==> config.mk <==
export PLATFORM = ihp-sg13g2
export DESIGN_NAME = mvm_row_sequencer_flat
export DESIGN_NICKNAME = d
export VERILOG_FILES = /design/src/rtl/mvm_row_sequencer_if.sv /design/src/rtl/mvm_row_sequencer.sv /design/src/flat_wrapper.sv
export SDC_FILE = /design/constraint.sdc
export NUM_CORES = 1
export LEC_CHECK = 0
export BUFFER_PORTS_ARGS = -buffer_cell sg13g2_buf_2
export CORE_ASPECT_RATIO = 1.4
export CORE_MARGIN = 25
export CORE_UTILIZATION = 40
export CTS_CLUSTER_SIZE = 7
export DETAILED_ROUTE_END_ITERATION = 7
export GPL_TIMING_DRIVEN = 1
export HOLD_SLACK_MARGIN = 0.12
export SYNTH_ARGS = -nofsm -noshare
export SYNTH_HDL_FRONTEND = slang
export SYNTH_SLANG_ARGS = --single-unit
==> constraint.sdc <==
create_clock -name CLOCK_50 -period 3.7 [get_ports CLOCK_50]
set_input_delay 0.555 -clock CLOCK_50 [delete_from_list [all_inputs] [get_ports CLOCK_50]]
set_output_delay 0.555 -clock CLOCK_50 [all_outputs]
set_load 0.005 [all_outputs]
==> src/rtl/mvm_row_sequencer_if.sv <==
// Job control, fetch strobe and result-stream bundle of the MVM row sequencer.
// The slave modport is the sequencer's view; master is the surrounding datapath.
interface mvm_row_sequencer_if #(
  parameter int N      = 8,
  parameter int ROW_W  = 8,
  parameter int TILE_W = 4
);
  logic              start;
  logic [ROW_W-1:0]  num_rows;
  logic [TILE_W-1:0] num_tiles;
  logic              busy;
  logic              done;
  logic              mem_rd_en;
  logic [ROW_W-1:0]  mem_row;
  logic [TILE_W-1:0] mem_tile;
  logic [N-1:0]      mvm_v;
  logic              res_valid;
  logic              res_ready;
  logic [N-1:0]      res_data;
  logic [ROW_W-1:0]  res_row;

  modport slave (
    input  start, num_rows, num_tiles, mvm_v, res_ready,
    output busy, done, mem_rd_en, mem_row, mem_tile, res_valid, res_data, res_row
  );

  modport master (
    output start, num_rows, num_tiles, mvm_v, res_ready,
    input  busy, done, mem_rd_en, mem_row, mem_tile, res_valid, res_data, res_row
  );
endinterface

==> src/rtl/mvm_row_sequencer.sv <==
// Row-by-row MVM job sequencer: issues tile fetches, accumulates results, streams row sums.
// MVM_SEQ_TILE_ACC_EN enables multi-tile saturating accumulation; otherwise one tile per row.
module mvm_row_sequencer #(
  parameter int N      = 8,
  parameter int ROW_W  = 8,
  parameter int TILE_W = 4,
  parameter int LAT    = 2
) (
  input  logic CLOCK_50,
  input  logic reset_n,
  mvm_row_sequencer_if.slave bus
);
  typedef enum logic [2:0] {IDLE, ISSUE, DRAIN, OUT, FIN} state_t;

  state_t            state_q, state_d;
  logic [ROW_W-1:0]  row_q, row_d, r_q, r_d, res_row_q, res_row_d;
  logic [TILE_W-1:0] t_q, t_d, tile_q, tile_d, t_in;
  logic [N-1:0]      acc_q, acc_d, res_data_q, res_data_d, acc_add;
  logic [LAT-1:0]    vld_q, vld_d;
  logic              zero_q, zero_d;
  logic              rd_en;

  // In-flight tracker: bit LAT-1 marks the cycle the matching mvm_v is valid.
  for (genvar gi = 0; gi < LAT; gi++) begin : g_vld
    if (gi == 0) begin : g_head
      assign vld_d[gi] = rd_en;
    end else begin : g_tail
      assign vld_d[gi] = vld_q[gi-1];
    end
  end

`ifdef MVM_SEQ_TILE_ACC_EN
  logic [N:0] acc_sum;
  assign acc_sum      = {1'b0, acc_q} + {1'b0, bus.mvm_v};
  assign acc_add      = acc_sum[N] ? {N{1'b1}} : acc_sum[N-1:0];
  assign t_in         = (bus.num_tiles == '0) ? TILE_W'(1) : bus.num_tiles;
  assign bus.mem_tile = rd_en ? tile_q : '0;
`else
  logic unused_tiles;
  assign unused_tiles = ^bus.num_tiles;
  assign acc_add      = bus.mvm_v;
  assign t_in         = TILE_W'(1);
  assign bus.mem_tile = '0;
`endif

  always_comb begin
    state_d    = state_q;
    row_d      = row_q;
    r_d        = r_q;
    t_d        = t_q;
    tile_d     = tile_q;
    zero_d     = zero_q;
    res_data_d = res_data_q;
    res_row_d  = res_row_q;
    rd_en      = 1'b0;
    acc_d      = vld_q[LAT-1] ? acc_add : acc_q;
    case (state_q)
      IDLE: begin
        if (bus.start) begin
          r_d    = bus.num_rows;
          t_d    = t_in;
          row_d  = '0;
          tile_d = '0;
          if (bus.num_rows == '0) begin
            // An empty job still spends one busy cycle before its done pulse.
            state_d = FIN;
            zero_d  = 1'b1;
          end else begin
            state_d = ISSUE;
            acc_d   = '0;
          end
        end
      end
      ISSUE: begin
        rd_en = 1'b1;
        if (tile_q == t_q - TILE_W'(1)) begin
          tile_d  = '0;
          state_d = DRAIN;
        end else begin
          tile_d = tile_q + TILE_W'(1);
        end
      end
      DRAIN: begin
        if (vld_q == '0) begin
          state_d    = OUT;
          res_data_d = acc_q;
          res_row_d  = row_q;
        end
      end
      OUT: begin
        if (bus.res_ready) begin
          if (row_q == r_q - ROW_W'(1)) begin
            state_d = FIN;
          end else begin
            row_d   = row_q + ROW_W'(1);
            state_d = ISSUE;
            acc_d   = '0;
          end
        end
      end
      FIN: begin
        if (zero_q) zero_d = 1'b0;
        else        state_d = IDLE;
      end
      default: state_d = IDLE;
    endcase
  end

  always_ff @(posedge CLOCK_50) begin
    if (!reset_n) begin
      state_q    <= IDLE;
      row_q      <= '0;
      r_q        <= '0;
      t_q        <= '0;
      tile_q     <= '0;
      acc_q      <= '0;
      res_data_q <= '0;
      res_row_q  <= '0;
      vld_q      <= '0;
      zero_q     <= 1'b0;
    end else begin
      state_q    <= state_d;
      row_q      <= row_d;
      r_q        <= r_d;
      t_q        <= t_d;
      tile_q     <= tile_d;
      acc_q      <= acc_d;
      res_data_q <= res_data_d;
      res_row_q  <= res_row_d;
      vld_q      <= vld_d;
      zero_q     <= zero_d;
    end
  end

  assign bus.mem_rd_en = rd_en;
  assign bus.mem_row   = rd_en ? row_q : '0;
  assign bus.busy      = (state_q == ISSUE) || (state_q == DRAIN) || (state_q == OUT) ||
                         ((state_q == FIN) && zero_q);
  assign bus.done      = (state_q == FIN) && !zero_q;
  assign bus.res_valid = (state_q == OUT);
  assign bus.res_data  = res_data_q;
  assign bus.res_row   = res_row_q;
endmodule
==> src/flat_wrapper.sv <==
// flat-port wrapper written by rule: the top's interface ports become plain ports
module mvm_row_sequencer_flat 
#(
  parameter int N      = 8,
  parameter int ROW_W  = 8,
  parameter int TILE_W = 4,
  parameter int LAT    = 2
)
  (CLOCK_50, reset_n, bus_start, bus_num_rows, bus_num_tiles, bus_mvm_v, bus_res_ready, bus_busy, bus_done, bus_mem_rd_en, bus_mem_row, bus_mem_tile, bus_res_valid, bus_res_data, bus_res_row);
  mvm_row_sequencer_if #(.N(N), .ROW_W(ROW_W), .TILE_W(TILE_W)) bus_i ();
  input  logic CLOCK_50;
  input  logic reset_n;
  input wire logic [$bits(bus_i.start)-1:0] bus_start;
  input wire logic [$bits(bus_i.num_rows)-1:0] bus_num_rows;
  input wire logic [$bits(bus_i.num_tiles)-1:0] bus_num_tiles;
  input wire logic [$bits(bus_i.mvm_v)-1:0] bus_mvm_v;
  input wire logic [$bits(bus_i.res_ready)-1:0] bus_res_ready;
  output wire logic [$bits(bus_i.busy)-1:0] bus_busy;
  output wire logic [$bits(bus_i.done)-1:0] bus_done;
  output wire logic [$bits(bus_i.mem_rd_en)-1:0] bus_mem_rd_en;
  output wire logic [$bits(bus_i.mem_row)-1:0] bus_mem_row;
  output wire logic [$bits(bus_i.mem_tile)-1:0] bus_mem_tile;
  output wire logic [$bits(bus_i.res_valid)-1:0] bus_res_valid;
  output wire logic [$bits(bus_i.res_data)-1:0] bus_res_data;
  output wire logic [$bits(bus_i.res_row)-1:0] bus_res_row;
  assign bus_i.start = bus_start;
  assign bus_i.num_rows = bus_num_rows;
  assign bus_i.num_tiles = bus_num_tiles;
  assign bus_i.mvm_v = bus_mvm_v;
  assign bus_i.res_ready = bus_res_ready;
  assign bus_busy = bus_i.busy;
  assign bus_done = bus_i.done;
  assign bus_mem_rd_en = bus_i.mem_rd_en;
  assign bus_mem_row = bus_i.mem_row;
  assign bus_mem_tile = bus_i.mem_tile;
  assign bus_res_valid = bus_i.res_valid;
  assign bus_res_data = bus_i.res_data;
  assign bus_res_row = bus_i.res_row;
  mvm_row_sequencer #(.N(N), .ROW_W(ROW_W), .TILE_W(TILE_W), .LAT(LAT)) u_core (.CLOCK_50(CLOCK_50), .reset_n(reset_n), .bus(bus_i));
endmodule
---- Word level (Yosys, flattened, before mapping) ----
Cells that the tools add are included.
storage, ports and cells
  flip-flop bits (word level) ............. 51
  bits in latches ......................... 0
  bits in writable memories ............... 0
  memory bits (read-only) ................. 0
  bits of input ports ..................... 24
  output and inout bits ................... 32
  logic and storage cells ................. 71
  memories ................................ 0
cells by class
  add/sub/neg operators ................... 4
  multiply operators ...................... 0
  divide/modulo/power cells ............... 0
  order comparisons ....................... 0
  equality and inequality tests ........... 13
  shifts and indexed selects .............. 0
  muxes and demuxes ....................... 26
  bitwise gates (word level) .............. 0
  reductions and logical operators ........ 18
operator list
  operator                                              count
  2-to-1 mux 8 bit                                      9
  case mux 8 bit (2 select lines)                       2
  2-to-1 mux 3 bit                                      7
  case mux 3 bit (5 select lines)                       1
  adder 8 x 1 -> 8 bit (second input constant)          1
  equality test 8 bit                                   1
  logical NOT 8 bit                                     1
  2-to-1 mux 4 bit                                      2
  != test 2 bit (second input constant)                 4
  case mux 4 bit (2 select lines)                       1
  subtractor 8 x 1 -> 8 bit (second input constant)     1
  equality test 3 x 2 -> 1 bit (second input constant)  2
  != test 2 x 1 -> 1 bit (second input constant)        3
  AND reduction 2 bit                                   3
  nonzero test 2 bit                                    3
  AND reduction 5 bit                                   1
  adder 4 x 1 -> 4 bit (second input constant)          1
  equality test 4 bit                                   1
  AND reduction 4 bit                                   1
  equality test 3 x 1 -> 1 bit (second input constant)  1
  equality test 3 bit (second input constant)           1
  logical NOT 3 bit                                     1
  logical OR 1 bit                                      3
  2-to-1 mux 1 bit                                      3
  other kinds (6)                                       7

---- Longest topological paths before layout ----
Gate-level depths: netlist of the first run.
  depth in word-level cells ............... 5
  gate-level depth with buffers ........... 10
  depth with buffers taken out ............ 8

---- Worst setup path before layout of the first run ----
No wires, ideal clock.
  kind .................................... reg-to-output
  start ................................... register u_core.state_q[0]
  end ..................................... output port bus_mem_row[1]
  arrival ................................. 0.854 ns
  required time ........................... 3.145 ns
  slack ................................... 2.291 ns
  cell stages (with the launch flop) ...... 7
  path buffers ............................ 2
  cell sequence ........................... dfrbpq_1 buf_8 nor2b_1 nand2b_1 inv_1 buf_1 and2_1
between the ends
  longest elaborated chain between the ends .. 3
RTL lines
  item                          line                      source
  from (decl)                   mvm_row_sequencer.sv:15   state_t state_q, state_d;
  from (signal assigned)        mvm_row_sequencer.sv:122  state_q <= state_d;
  equality test 3 x 1 -> 1 bit  mvm_row_sequencer.sv:57   case (state_q)
  2-to-1 mux 1 bit              mvm_row_sequencer.sv:57
  net bus_mem_rd_en             flat_wrapper.sv:20        output wire logic [$bits(bus_i.mem_rd_en)-1:0] bus_mem_rd_en;
  2-to-1 mux 8 bit              mvm_row_sequencer.sv:136  assign bus.mem_row = rd_en ? row_q : '0;
  to (decl)                     flat_wrapper.sv:21        output wire logic [$bits(bus_i.mem_row)-1:0] bus_mem_row;
The timed path passes the listed nets, and every way through them passes these cells.

---- Final worst setup path of the first run ----
  start ................................... register u_core.state_q[0]
  end ..................................... output port bus_mem_row[7]
between the ends
  longest elaborated chain between the ends .. 3
RTL lines
  item                          line
  equality test 3 x 1 -> 1 bit  mvm_row_sequencer.sv:57
  2-to-1 mux 1 bit              mvm_row_sequencer.sv:57
  2-to-1 mux 8 bit              mvm_row_sequencer.sv:136
Every way passes these cells.

==> results of run 1 <==
==> layout make-up <==
type	instances	area [µm²]	area share [%]
clock buffer	9	131	2.15
clock inverter	5	27.2	0.449
multi-input combinational	237	2360	38.9
tie	55	399	6.58
sequential	51	2500	41.2
inverter	11	61.7	1.02
timing repair buffer	69	586	9.66
==> how the worst min path moves through the flow <==
stage / to / slack (ps) / cells past startpoint / start
3_5_place_dp: u_core.vld_q[1] / 290 / 1 / u_core.vld_q[0]
3_3_place_gp: u_core.vld_q[1] / 280 / 1 / u_core.vld_q[0]
2_1_floorplan: u_core.vld_q[1] / 270 / 1 / u_core.vld_q[0]
5_1_grt: u_core.vld_q[1] / 320 / 1 / u_core.vld_q[0]
4_1_cts: u_core.vld_q[1] / 300 / 1 / u_core.vld_q[0]
6_report: u_core.vld_q[1] / 300 / 1 / u_core.vld_q[0]
==> metal layers <==
layer,track usage [%],share of wire (%)
Metal5,0,0
Metal4,0.103,1.9
Metal3,8.25,44
Metal2,13.8,54
==> metrics by stage <==
step	utilization [%]	instance area, µm²	worst slack [ps]	power (mW)	std cells
2_1_floorplan	-	5550	2290	1.14	377
3_3_place_gp	46.7	5910	1980	1.20	423
3_5_place_dp	46.7	5910	1970	1.21	423
4_1_cts	48.0	6070	1690	1.43	437
5_1_grt	48.0	6070	1550	1.49	437
6_report	48.0	6070	1760	1.41	437
==> registers in the layout, summed over array words and instances (netlist names) <==
name                 flops
u_core.acc_q             8
u_core.bus.res_data      8
u_core.bus.res_row       8
u_core.r_q               8
u_core.row_q             8
u_core.tile_q            4
u_core.state_q           3
u_core.vld_q             2
u_core.t_q               1
u_core.zero_q            1
==> cell usage after synthesis (all sizes together), types with 2 or more instances <==
cell / n
a21oi: 29
a221oi: 5
nor4: 7
nand2: 29
mux2: 16
nand3: 15
or2: 2
inv: 11
buf: 23
or4: 5
nor3: 5
nor2b: 13
xnor2: 2
or3: 5
xor2: 4
dfrbpq: 51
and2: 27
nor2: 34
nand3b: 6
o21ai: 21
nand2b: 5
a22oi: 4
==> worst max-delay path, cell delays in order, from the launching register on <==
cell and delay [ps]:
dfrbpq_1 210, nor2b_1 140, nand2b_1 220, inv_1 190
buf_1 180, and2_1 130, buf_2 90
==> logic make-up after synthesis <==
logic type | after synthesis | share of synthesized area [%]
simple gates | 155 | 27.2
xor+xnor | 6 | 1.69
compound gates | 60 | 11.3
other cells | 2 | 0.281
mux | 16 | 5.62
flops | 51 | 48.4
buf+inv | 34 | 5.62
==> where the power goes <==
part / internal [mW] / switching, mW
Combinational: 0.147 / 0.214
Clock: 0.0937 / 0.118
Sequential: 0.808 / 0.0327
Total: 1.05 / 0.365
==> results.ini, run 1 <==
[setup_path]
crit_type=reg -> out
worst_setup_path_end_kind=output port
cp-startpoint=u_core.state_q[0]
ff2ff_path_depth=7
crit_path_max_fanout=8
worstReg2RegStart=u_core.r_q[0]
r2r_setup_slack_ps=1990
worstPathRequired_ps=3140
crit_arrival_ps=1390
startpoint_type=flip-flop
r2r-end=u_core.acc_q[7]
crit_end=bus_mem_row[7]

[detailed_routing]
drt_iter0_drc=170
antenna_left=0
dr.pass1.iters=4
route.detailed.drc=0
routedWlPerCell_um=23.6
via_per_inst=5.51
drt-total-wl_um=10300
metal4_length_um=196
vias=2410
wl_metal2_um=5590
wl_metal3_um=4530

[sta]
min_period_over_period_pct=52.6
relSlewSlack_pct=80.4
fin_crit_ps=1940
clock.fmax_mhz=514
final_hold_viol_count=0
clock_skew_ps=3.94
fin_setup_tns_ps=0
rsz0062_at_grt=no
drv_slew=0
drv_fanout=0
setup_violations=0
fin_hold_ws_ps=300
worst_pin_slew_ps=492

[synthesis]
synth_top_area_cell=dfrbpq_1
syn_avg_cell_area_um2=15.9
synth_seq_cells=51
synthDistinctLibCells=34
seq_area_frac_synth_pct=48.4
ys_top_cells_by_area=dfrbpq_1 48%, mux2_1 5.6%, a21oi_1 5.1%, and2_1 4.7%, nor2_1 4.5%
synth_top_area_share_pct=48.4
yosys_warnings=1
syn_inst=324
synth_area_um2=5170
synth_ff_type=dfrbpq_1

[clock_network]
clock_path_buffers=2
cts_buffers=9
clkSinkCount=51
root_buffer=buf_4
cts_setup_buffers=0
cts_hold_buf=0
cts-htree-levels=3
cts_resized=0
cts_tree=done
clk_latency_ps=230
clkTransAtPathRegs_ps=50

[grt]
grt_start_max_net_pins=9
grt_pass1_wl_um=16000
grt.total_usage_pct=5.37
grt_pass1_vias=2490
gr-total-overflow=0
antenna_found_initial=0

[floorplanning]
fp.dieH_um=184
num_tap_cells=0
initial_core_util_pct=40.9
floorplan.die_area_um2=26900
core_area_um2=12600
fp.dieW_um=146
ioPinCount=56
std_cell_rows=35

[hold_path]
hold_path_class=reg -> reg

[power_and_ir_drop]
ir_worst_vdd_mv=1.61
power_density_nw_per_um2=233
leakage_nw=432

[final_layout]
nFillCells=758
drive_gt1_share_pct=14.0
areaGrowthSynthToFinish_pct=17.4
final_cell_mix=51 x dfrbpq_1, 51 x tiehi, 47 x buf_2, 32 x nor2_1
diodes=0
fin_nets=458

[placement]
io_buffers=47
place_congestion=0.524
dp_hpwl_um=8260

[flow_run]
max-cap-violations=0

[status]
status=complete, no violations

Power figures use the tool's default switching activity.
==> inputs of run 2 (changes only) <==
--- a/config.mk
+++ b/config.mk
@@ -5,6 +5,7 @@
 export SDC_FILE = /design/constraint.sdc
 export NUM_CORES = 1
 export LEC_CHECK = 0
+export ABC_AREA = 1
 export BUFFER_PORTS_ARGS = -buffer_cell sg13g2_buf_2
 export CORE_ASPECT_RATIO = 1.4
 export CORE_MARGIN = 25
==> constraint.sdc (replaced) <==
create_clock -name CLOCK_50 -period 1.6 [get_ports CLOCK_50]
set_input_delay 0.24 -clock CLOCK_50 [delete_from_list [all_inputs] [get_ports CLOCK_50]]
set_output_delay 0.24 -clock CLOCK_50 [all_outputs]
set_load 0.005 [all_outputs]
==> run 2 against run 1 <==
Net effect: first-iteration DRC count decreased by 21%; hold slack got worse by 100 ps; clock skew increased by 1.7 ps; register-to-register slack got worse by 1800 ps; worst setup slack got worse by 1600 ps; die area decreased by 1.8%; sequential cell count unchanged; global-route usage decreased by 0.28 points; synthesized cell count increased by 12%; critical path depth increased by 7; critical path type is now reg -> reg; highest routed layer unchanged.
==> results.ini, run 2 <==
[detailed_routing]
vias=2470  ; was 2410
antenna_left=0  ; unchanged
dr.pass1.iters=4  ; unchanged
drt-total-wl_um=9670  ; was 10300 µm
routedWlPerCell_um=19.9  ; was 23.6 µm
route.detailed.drc=0  ; unchanged
drt_iter0_drc=135  ; was 170
via_per_inst=5.08  ; was 5.51

[clock_network]
clkTransAtPathRegs_ps=50  ; about the same
clock_path_buffers=2  ; unchanged
cts_hold_buf=0  ; unchanged
root_buffer=buf_4  ; unchanged
cts_buffers=9  ; unchanged
clk_latency_ps=230  ; about the same
cts_tree=done  ; unchanged
clkSinkCount=51  ; unchanged
cts-htree-levels=3  ; unchanged

[setup_path]
crit_path_max_fanout=8  ; unchanged
crit_type=reg -> reg  ; was reg -> out
r2r-end=u_core.acc_q[6]  ; was u_core.acc_q[7]
startpoint_type=flip-flop  ; unchanged
worstPathRequired_ps=1710  ; was 3140 ps
crit_arrival_ps=1530  ; was 1390 ps
worstReg2RegStart=u_core.r_q[2]  ; was u_core.r_q[0]
ff2ff_path_depth=13  ; was 7
worst_setup_path_end_kind=flip-flop  ; was output port
r2r_setup_slack_ps=190  ; was 1990 ps

[synthesis]
synth_compound_area_share_pct=14.7  ; was 11.3%
syn_avg_cell_area_um2=13.9  ; was 15.9 µm²
synth_xor_area_share_pct=1.15  ; was 1.69%
syn_inst=363  ; was 324
synth_ff_type=dfrbpq_1  ; unchanged
synthDistinctLibCells=27  ; was 34
synth_area_um2=5030  ; was 5170 µm²
synth_top_area_cell=dfrbpq_1  ; unchanged
synth_top_area_share_pct=49.6  ; was 48.4%
synthSimpleGateAreaFrac_pct=26.1  ; was 27.2%
synthMuxAreaShare_pct=0  ; was 5.62%
synth_seq_cells=51  ; unchanged
seq_area_frac_synth_pct=49.6  ; was 48.4%
synthTopCellsByCount=53 x inv_1, 51 x dfrbpq_1, 49 x nand2_1, 48 x nor2_1, 37 x a21oi_1  ; was 51 x dfrbpq_1, 32 x nor2_1, 29 x a21oi_1, 29 x nand2_1, 27 x and2_1
synth_comb_area_leader=simple AND/OR/NAND/NOR gates  ; unchanged
ys_top_cells_by_area=dfrbpq_1 50%, nand2_1 7.1%, nor2_1 6.9%, a21oi_1 6.7%, o21ai_1 6.1%  ; was dfrbpq_1 48%, mux2_1 5.6%, a21oi_1 5.1%, and2_1 4.7%, nor2_1 4.5%
yosys_warnings=1  ; unchanged
yosysMostFrequentCell=inv_1  ; was dfrbpq_1

[placement]
io_buffers=47  ; unchanged
dp_hpwl_um=7900  ; was 8260 µm
place_congestion=0.504  ; was 0.524
placedCellCount=471  ; was 423
post_dp_cell_area_um2=5900  ; was 5910 µm²

[floorplanning]
fp.dieW_um=145  ; was 146 µm
floorplan.die_area_um2=26500  ; was 26900 µm²
std_cell_rows=34  ; was 35
initial_core_util_pct=41.6  ; was 40.9%
core_area_um2=12100  ; was 12600 µm²
num_tap_cells=0  ; unchanged
ioPinCount=56  ; unchanged
fp.dieH_um=183  ; was 184 µm

[sta]
clock_skew_ps=5.68  ; was 3.94 ps
relSlewSlack_pct=91.6  ; was 80.4%
fin_crit_ps=1410
setup_violations=0  ; unchanged
rsz0062_at_grt=no  ; unchanged
worst_pin_slew_ps=209  ; was 492 ps
clock.fmax_mhz=707
final_hold_viol_count=0  ; unchanged
drv_fanout=0  ; unchanged
min_period_over_period_pct=88.4
drv_slew=0  ; unchanged
fin_setup_tns_ps=0  ; unchanged
fin_hold_ws_ps=197  ; was 300 ps

[final_layout]
layout_commonest_cell=inv_1
final_core_util_pct=50.3  ; was 48.0%
final_cell_mix=58 x inv_1, 51 x tiehi, 50 x dfrbpq_1, 49 x nand2_1  ; was 51 x dfrbpq_1, 51 x tiehi, 47 x buf_2, 32 x nor2_1
areaGrowthSynthToFinish_pct=20.9  ; was 17.4%
regArea_um2=2500  ; about the same
fin_nets=507  ; was 458
nFillCells=786  ; was 758
stdcell_area_um2=6090  ; was 6070 µm²
diodes=0  ; unchanged
multiInputGateArea_um2=2110  ; was 2360 µm²
layoutNonFillerInstCount=486  ; was 437
drive_gt1_share_pct=15.4  ; was 14.0%

[flow_run]
max-cap-violations=0  ; unchanged

[grt]
grt_pass1_vias=2406  ; was 2490
grt_use_metal4_pct=0  ; was 0.103%
grt.metal3_usage_pct=6.58  ; was 8.25%
grt_pass1_wl_um=15200  ; was 16000 µm
gr-usage-metal2_pct=14.8  ; was 13.8%
antenna_found_initial=0  ; unchanged
grt.total_usage_pct=5.08  ; was 5.37%
grt_start_max_net_pins=9  ; unchanged
gr-total-overflow=0  ; unchanged
grt.busiest_layer=Metal2  ; unchanged

[hold_path]
hold_path_class=in -> reg  ; was reg -> reg
holdPathStages=3  ; was 1
hold_end=u_core.vld_q[1]  ; unchanged
worstHoldStart=reset_n  ; was u_core.vld_q[0]

[power_and_ir_drop]
leakage_nw=382  ; was 432 nW
ir_worst_vdd_mv=4.22  ; was 1.61 mV
power_density_nw_per_um2=663  ; was 233 nW/µm²

[status]
status=complete, no violations  ; unchanged

## run 2: changes by cell type after synthesis, sizes merged, moves of 6 or more
| cell | delta |
|---|---|
| a21oi | +8 |
| and2 | -26 |
| buf | -8 |
| inv | +44 |
| mux2 | -16 |
| nand2 | +26 |
| nand3 | +8 |
| nor2 | +18 |
| nor2b | -13 |
| nor3 | +7 |
| nor4 | -6 |
| o21ai | +13 |
## run 2: kinds of logic (layout without fill, tap and decap cells)
family,count (synthesis),in the layout
buffers and inverters,70,140
AND/OR/NAND/NOR,158,158
other,2,55
XOR/XNOR,4,4
AO/OA/AOI/OAI,78,78
flip-flops,51,51
## run 2: final cells by class
cell class / instances / share of cell area, %
Clock inverter: 5 / 0.447
Inverter: 55 / 4.98
Tie cell: 55 / 6.56
Multi-Input combinational cell: 240 / 34.6
Sequential cell: 51 / 41.1
Timing Repair Buffer: 71 / 10.1
Clock buffer: 9 / 2.15
## run 2: per-layer routing
layer / vias to the layer above / wire length [µm]
Metal5: - / 0
Metal3: 37 / 3460
Metal1: 1399 / -
Metal2: 1034 / 5970
Metal4: 0 / 242
## run 2: worst max-delay path by stage
stage / from / to / slack (ps) / depth (start not counted)
3_3_place_gp: u_core.r_q[1] / u_core.row_q[3] / 170 / 17
5_1_grt: u_core.r_q[0] / u_core.acc_q[6] / 3 / 16
2_1_floorplan: u_core.r_q[1] / u_core.acc_q[0] / 280 / 12
6_report: u_core.r_q[2] / u_core.acc_q[6] / 190 / 13
3_5_place_dp: u_core.r_q[1] / u_core.row_q[4] / 130 / 17
4_1_cts: u_core.r_q[1] / u_core.row_q[4] / 110 / 14
## run 2: worst max-delay path: stages, from the launching register on
cell and delay (ps):
dfrbpq_1 200, inv_2 70, nand4_1 150, buf_4 130, nor2_1 80, nand2b_2 60
a21oi_1 90, nor2_2 50, nand2_2 40, nand2_2 60, nand2_2 60, nand2_2 80
nor2_2 170, nor3_1 70
## run 2: report_power, final
group | switching, mW | internal (mW)
Sequential | 0.156 | 2.14
Clock | 0.281 | 0.217
Combinational | 0.743 | 0.490
Total | 1.18 | 2.85
## run 2: repair_timing
action,CTS,global route
resized for setup,0,4
endpoints found under the setup margin,0,15
setup buffers,0,1
## run 2: stage by stage
step | total power [mW] | worst slack (ps)
floorplan | 3.12 | 280
global placement | 3.50 | 168
detailed placement | 3.54 | 132
CTS | 4.04 | 111
global route | 4.32 | 3.22
finish | 4.03 | 186
==> inputs of run 3 (changes only) <==
--- a/config.mk
+++ b/config.mk
@@ -14,6 +14,7 @@
 export DETAILED_ROUTE_END_ITERATION = 7
 export GPL_TIMING_DRIVEN = 1
 export HOLD_SLACK_MARGIN = 0.12
+export RECOVER_POWER = 100
 export SYNTH_ARGS = -nofsm -noshare
 export SYNTH_HDL_FRONTEND = slang
 export SYNTH_SLANG_ARGS = --single-unit
==> run 3 against run 2 <==
Net effect: critical path depth unchanged; largest cell class unchanged; worst setup slack worse by 11 ps; sequential share of layout area increased by 0.38 points; cell count did not move; power down 0.86%; highest routed layer unchanged; routed wire length decreased by 0.55%; sequential cell count stayed put; first-iteration DRC count grew 1.5%; via count decreased by 0.20%; die area did not move.
==> results.ini, run 3 (synthesis results as in run 2) <==
[final_layout]
diodes=0  ; unchanged
regArea_um2=2500  ; unchanged
areaGrowthSynthToFinish_pct=19.8  ; was 20.9%
drive_gt1_share_pct=9.67  ; was 15.4%
final_cell_mix=58 x inv_1, 51 x tiehi, 50 x dfrbpq_1, 49 x nand2_1  ; unchanged
final_core_util_pct=49.9  ; was 50.3%
fin_nets=507  ; unchanged
multiInputGateArea_um2=2100  ; was 2110 µm²
nFillCells=798  ; was 786
layout_commonest_cell=inv_1  ; unchanged

[clock_network]
clk_latency_ps=230  ; about the same
cts_hold_buf=0  ; unchanged
cts_tree=done  ; unchanged
clkTransAtPathRegs_ps=50  ; about the same
clkSinkCount=51  ; unchanged
clock_path_buffers=2  ; unchanged
root_buffer=buf_4  ; unchanged
cts_buffers=9  ; unchanged
cts-htree-levels=3  ; unchanged

[sta]
fin_setup_tns_ps=0  ; unchanged
clock_skew_ps=6.19  ; was 5.68 ps
rsz0062_at_grt=no  ; unchanged
worst_pin_slew_ps=257  ; was 209 ps
worst_slack_ps=175  ; was 186 ps
drv_fanout=0  ; unchanged
fin_crit_ps=1420  ; was 1410 ps
clock.fmax_mhz=702  ; was 707 MHz
min_period_over_period_pct=89.1  ; was 88.4%
relSlewSlack_pct=89.8  ; was 91.6%
fin_hold_ws_ps=199  ; was 197 ps
drv_slew=0  ; unchanged
final_hold_viol_count=0  ; unchanged
setup_violations=0  ; unchanged

[flow_run]
max-cap-violations=0  ; unchanged

[detailed_routing]
antenna_left=0  ; unchanged
metal4_length_um=226  ; was 242 µm
wl_metal3_um=3460  ; about the same
drt-total-wl_um=9620  ; was 9670 µm
route.detailed.drc=0  ; unchanged
vias=2465  ; was 2470
routedWlPerCell_um=19.8  ; was 19.9 µm
wl_metal2_um=5930  ; was 5970 µm
dr.pass1.iters=4  ; unchanged
drt_iter0_drc=137  ; was 135
via_per_inst=5.07  ; was 5.08

[setup_path]
crit_end=u_core.acc_q[6]  ; unchanged
crit_type=reg -> reg  ; unchanged
cp-startpoint=u_core.r_q[2]  ; unchanged
startpoint_type=flip-flop  ; unchanged
crit_arrival_ps=1540  ; was 1530 ps
worst_setup_path_end_kind=flip-flop  ; unchanged
r2r_setup_slack_ps=180  ; was 190 ps
worstPathRequired_ps=1710  ; about the same
worstReg2RegStart=u_core.r_q[2]  ; unchanged
r2r-end=u_core.acc_q[6]  ; unchanged
crit_path_max_fanout=8  ; unchanged
ff2ff_path_depth=13  ; unchanged

[grt]
antenna_found_initial=0  ; unchanged
grt.total_usage_pct=5.08  ; unchanged
grt_pass1_vias=2406  ; unchanged
gr-total-overflow=0  ; unchanged
grt_pass1_wl_um=15200  ; unchanged
grt_start_max_net_pins=9  ; unchanged

[floorplanning]
num_tap_cells=0  ; unchanged
floorplan.die_area_um2=26500  ; unchanged
fp.dieW_um=145  ; unchanged
core_area_um2=12100  ; unchanged
fp.dieH_um=183  ; unchanged
ioPinCount=56  ; unchanged
std_cell_rows=34  ; unchanged
initial_core_util_pct=41.6  ; unchanged

[hold_path]
hold_path_class=in -> reg  ; unchanged
holdPathStages=3  ; unchanged

[placement]
dp_hpwl_um=7900  ; unchanged
io_buffers=47  ; unchanged
place_congestion=0.504  ; unchanged
post-place-ws_ps=132  ; unchanged

[power_and_ir_drop]
ir_worst_vdd_mv=4.24  ; was 4.22 mV
power_density_nw_per_um2=663  ; about the same
leakage_nw=382  ; about the same
total_power_mw=4.00  ; was 4.03 mW

[status]
status=complete, no violations  ; unchanged

## run 3: cell count changes in the layout (fill, tap and decap cells not counted)
cell,before,now
buf_1,21,48
buf_2,48,21
nor3_1,10,11
nor3_2,2,1
## run 3: what timing repair did
item                                    CTS  global route
gates resized for setup                   0             4
setup buffers                             0             1
endpoints found under the setup margin    0            15
hold endpoints to repair                  0             0
## run 3: layout make-up
cell class,instances,area share [%]
clock inverters,5,0.451
tie cells,55,6.62
multi-input cells,240,34.8
clock buffers,9,2.17
repair buffers,71,9.42
inverters,55,5.03
flip-flops and latches,51,41.5
## run 3: worst max-delay path, cell delays in order (launching register included)
cell and delay (ps):
dfrbpq_1 200, inv_2 70, nand4_1 150, buf_4 130
nor2_1 70, nand2b_2 60, a21oi_1 90, nor2_2 50
nand2_2 40, nand2_2 50, nand2_2 60, nand2_2 80
nor2_2 180, nor3_1 70
## run 3: per-stage QoR
| step | area [µm²] | std cells |
|---|---|---|
| floorplan | 5420 | 416 |
| global placement | 5900 | 471 |
| detailed placement | 5900 | 471 |
| CTS | 6060 | 485 |
| global route | 6030 | 486 |
| finish | 6030 | 486 |
## run 3: worst min-delay path by stage
stage	startpoint	end	slack [ps]
after floorplan	u_core.vld_q[0]	u_core.vld_q[1]	250
after global placement	u_core.vld_q[0]	u_core.vld_q[1]	260
after detailed placement	u_core.vld_q[0]	u_core.vld_q[1]	260
after CTS	reset_n	u_core.vld_q[1]	190
after global routing	reset_n	u_core.row_q[6]	180
final	reset_n	u_core.vld_q[1]	200
## run 3: per-layer routing
| layer | GRT usage (%) | vias to the layer above | share of wire (%) |
|---|---|---|---|
| Metal2 | 14.8 | 1031 | 62 |
| Metal5 | 0 | - | 0 |
| Metal4 | 0 | 0 | 2.3 |
| Metal1 | - | 1399 | - |
| Metal3 | 6.58 | 35 | 36 |
## run 3: power breakdown
part / switching (mW) / internal [mW]
logic: 0.741 / 0.460
clock network: 0.282 / 0.217
registers: 0.154 / 2.14
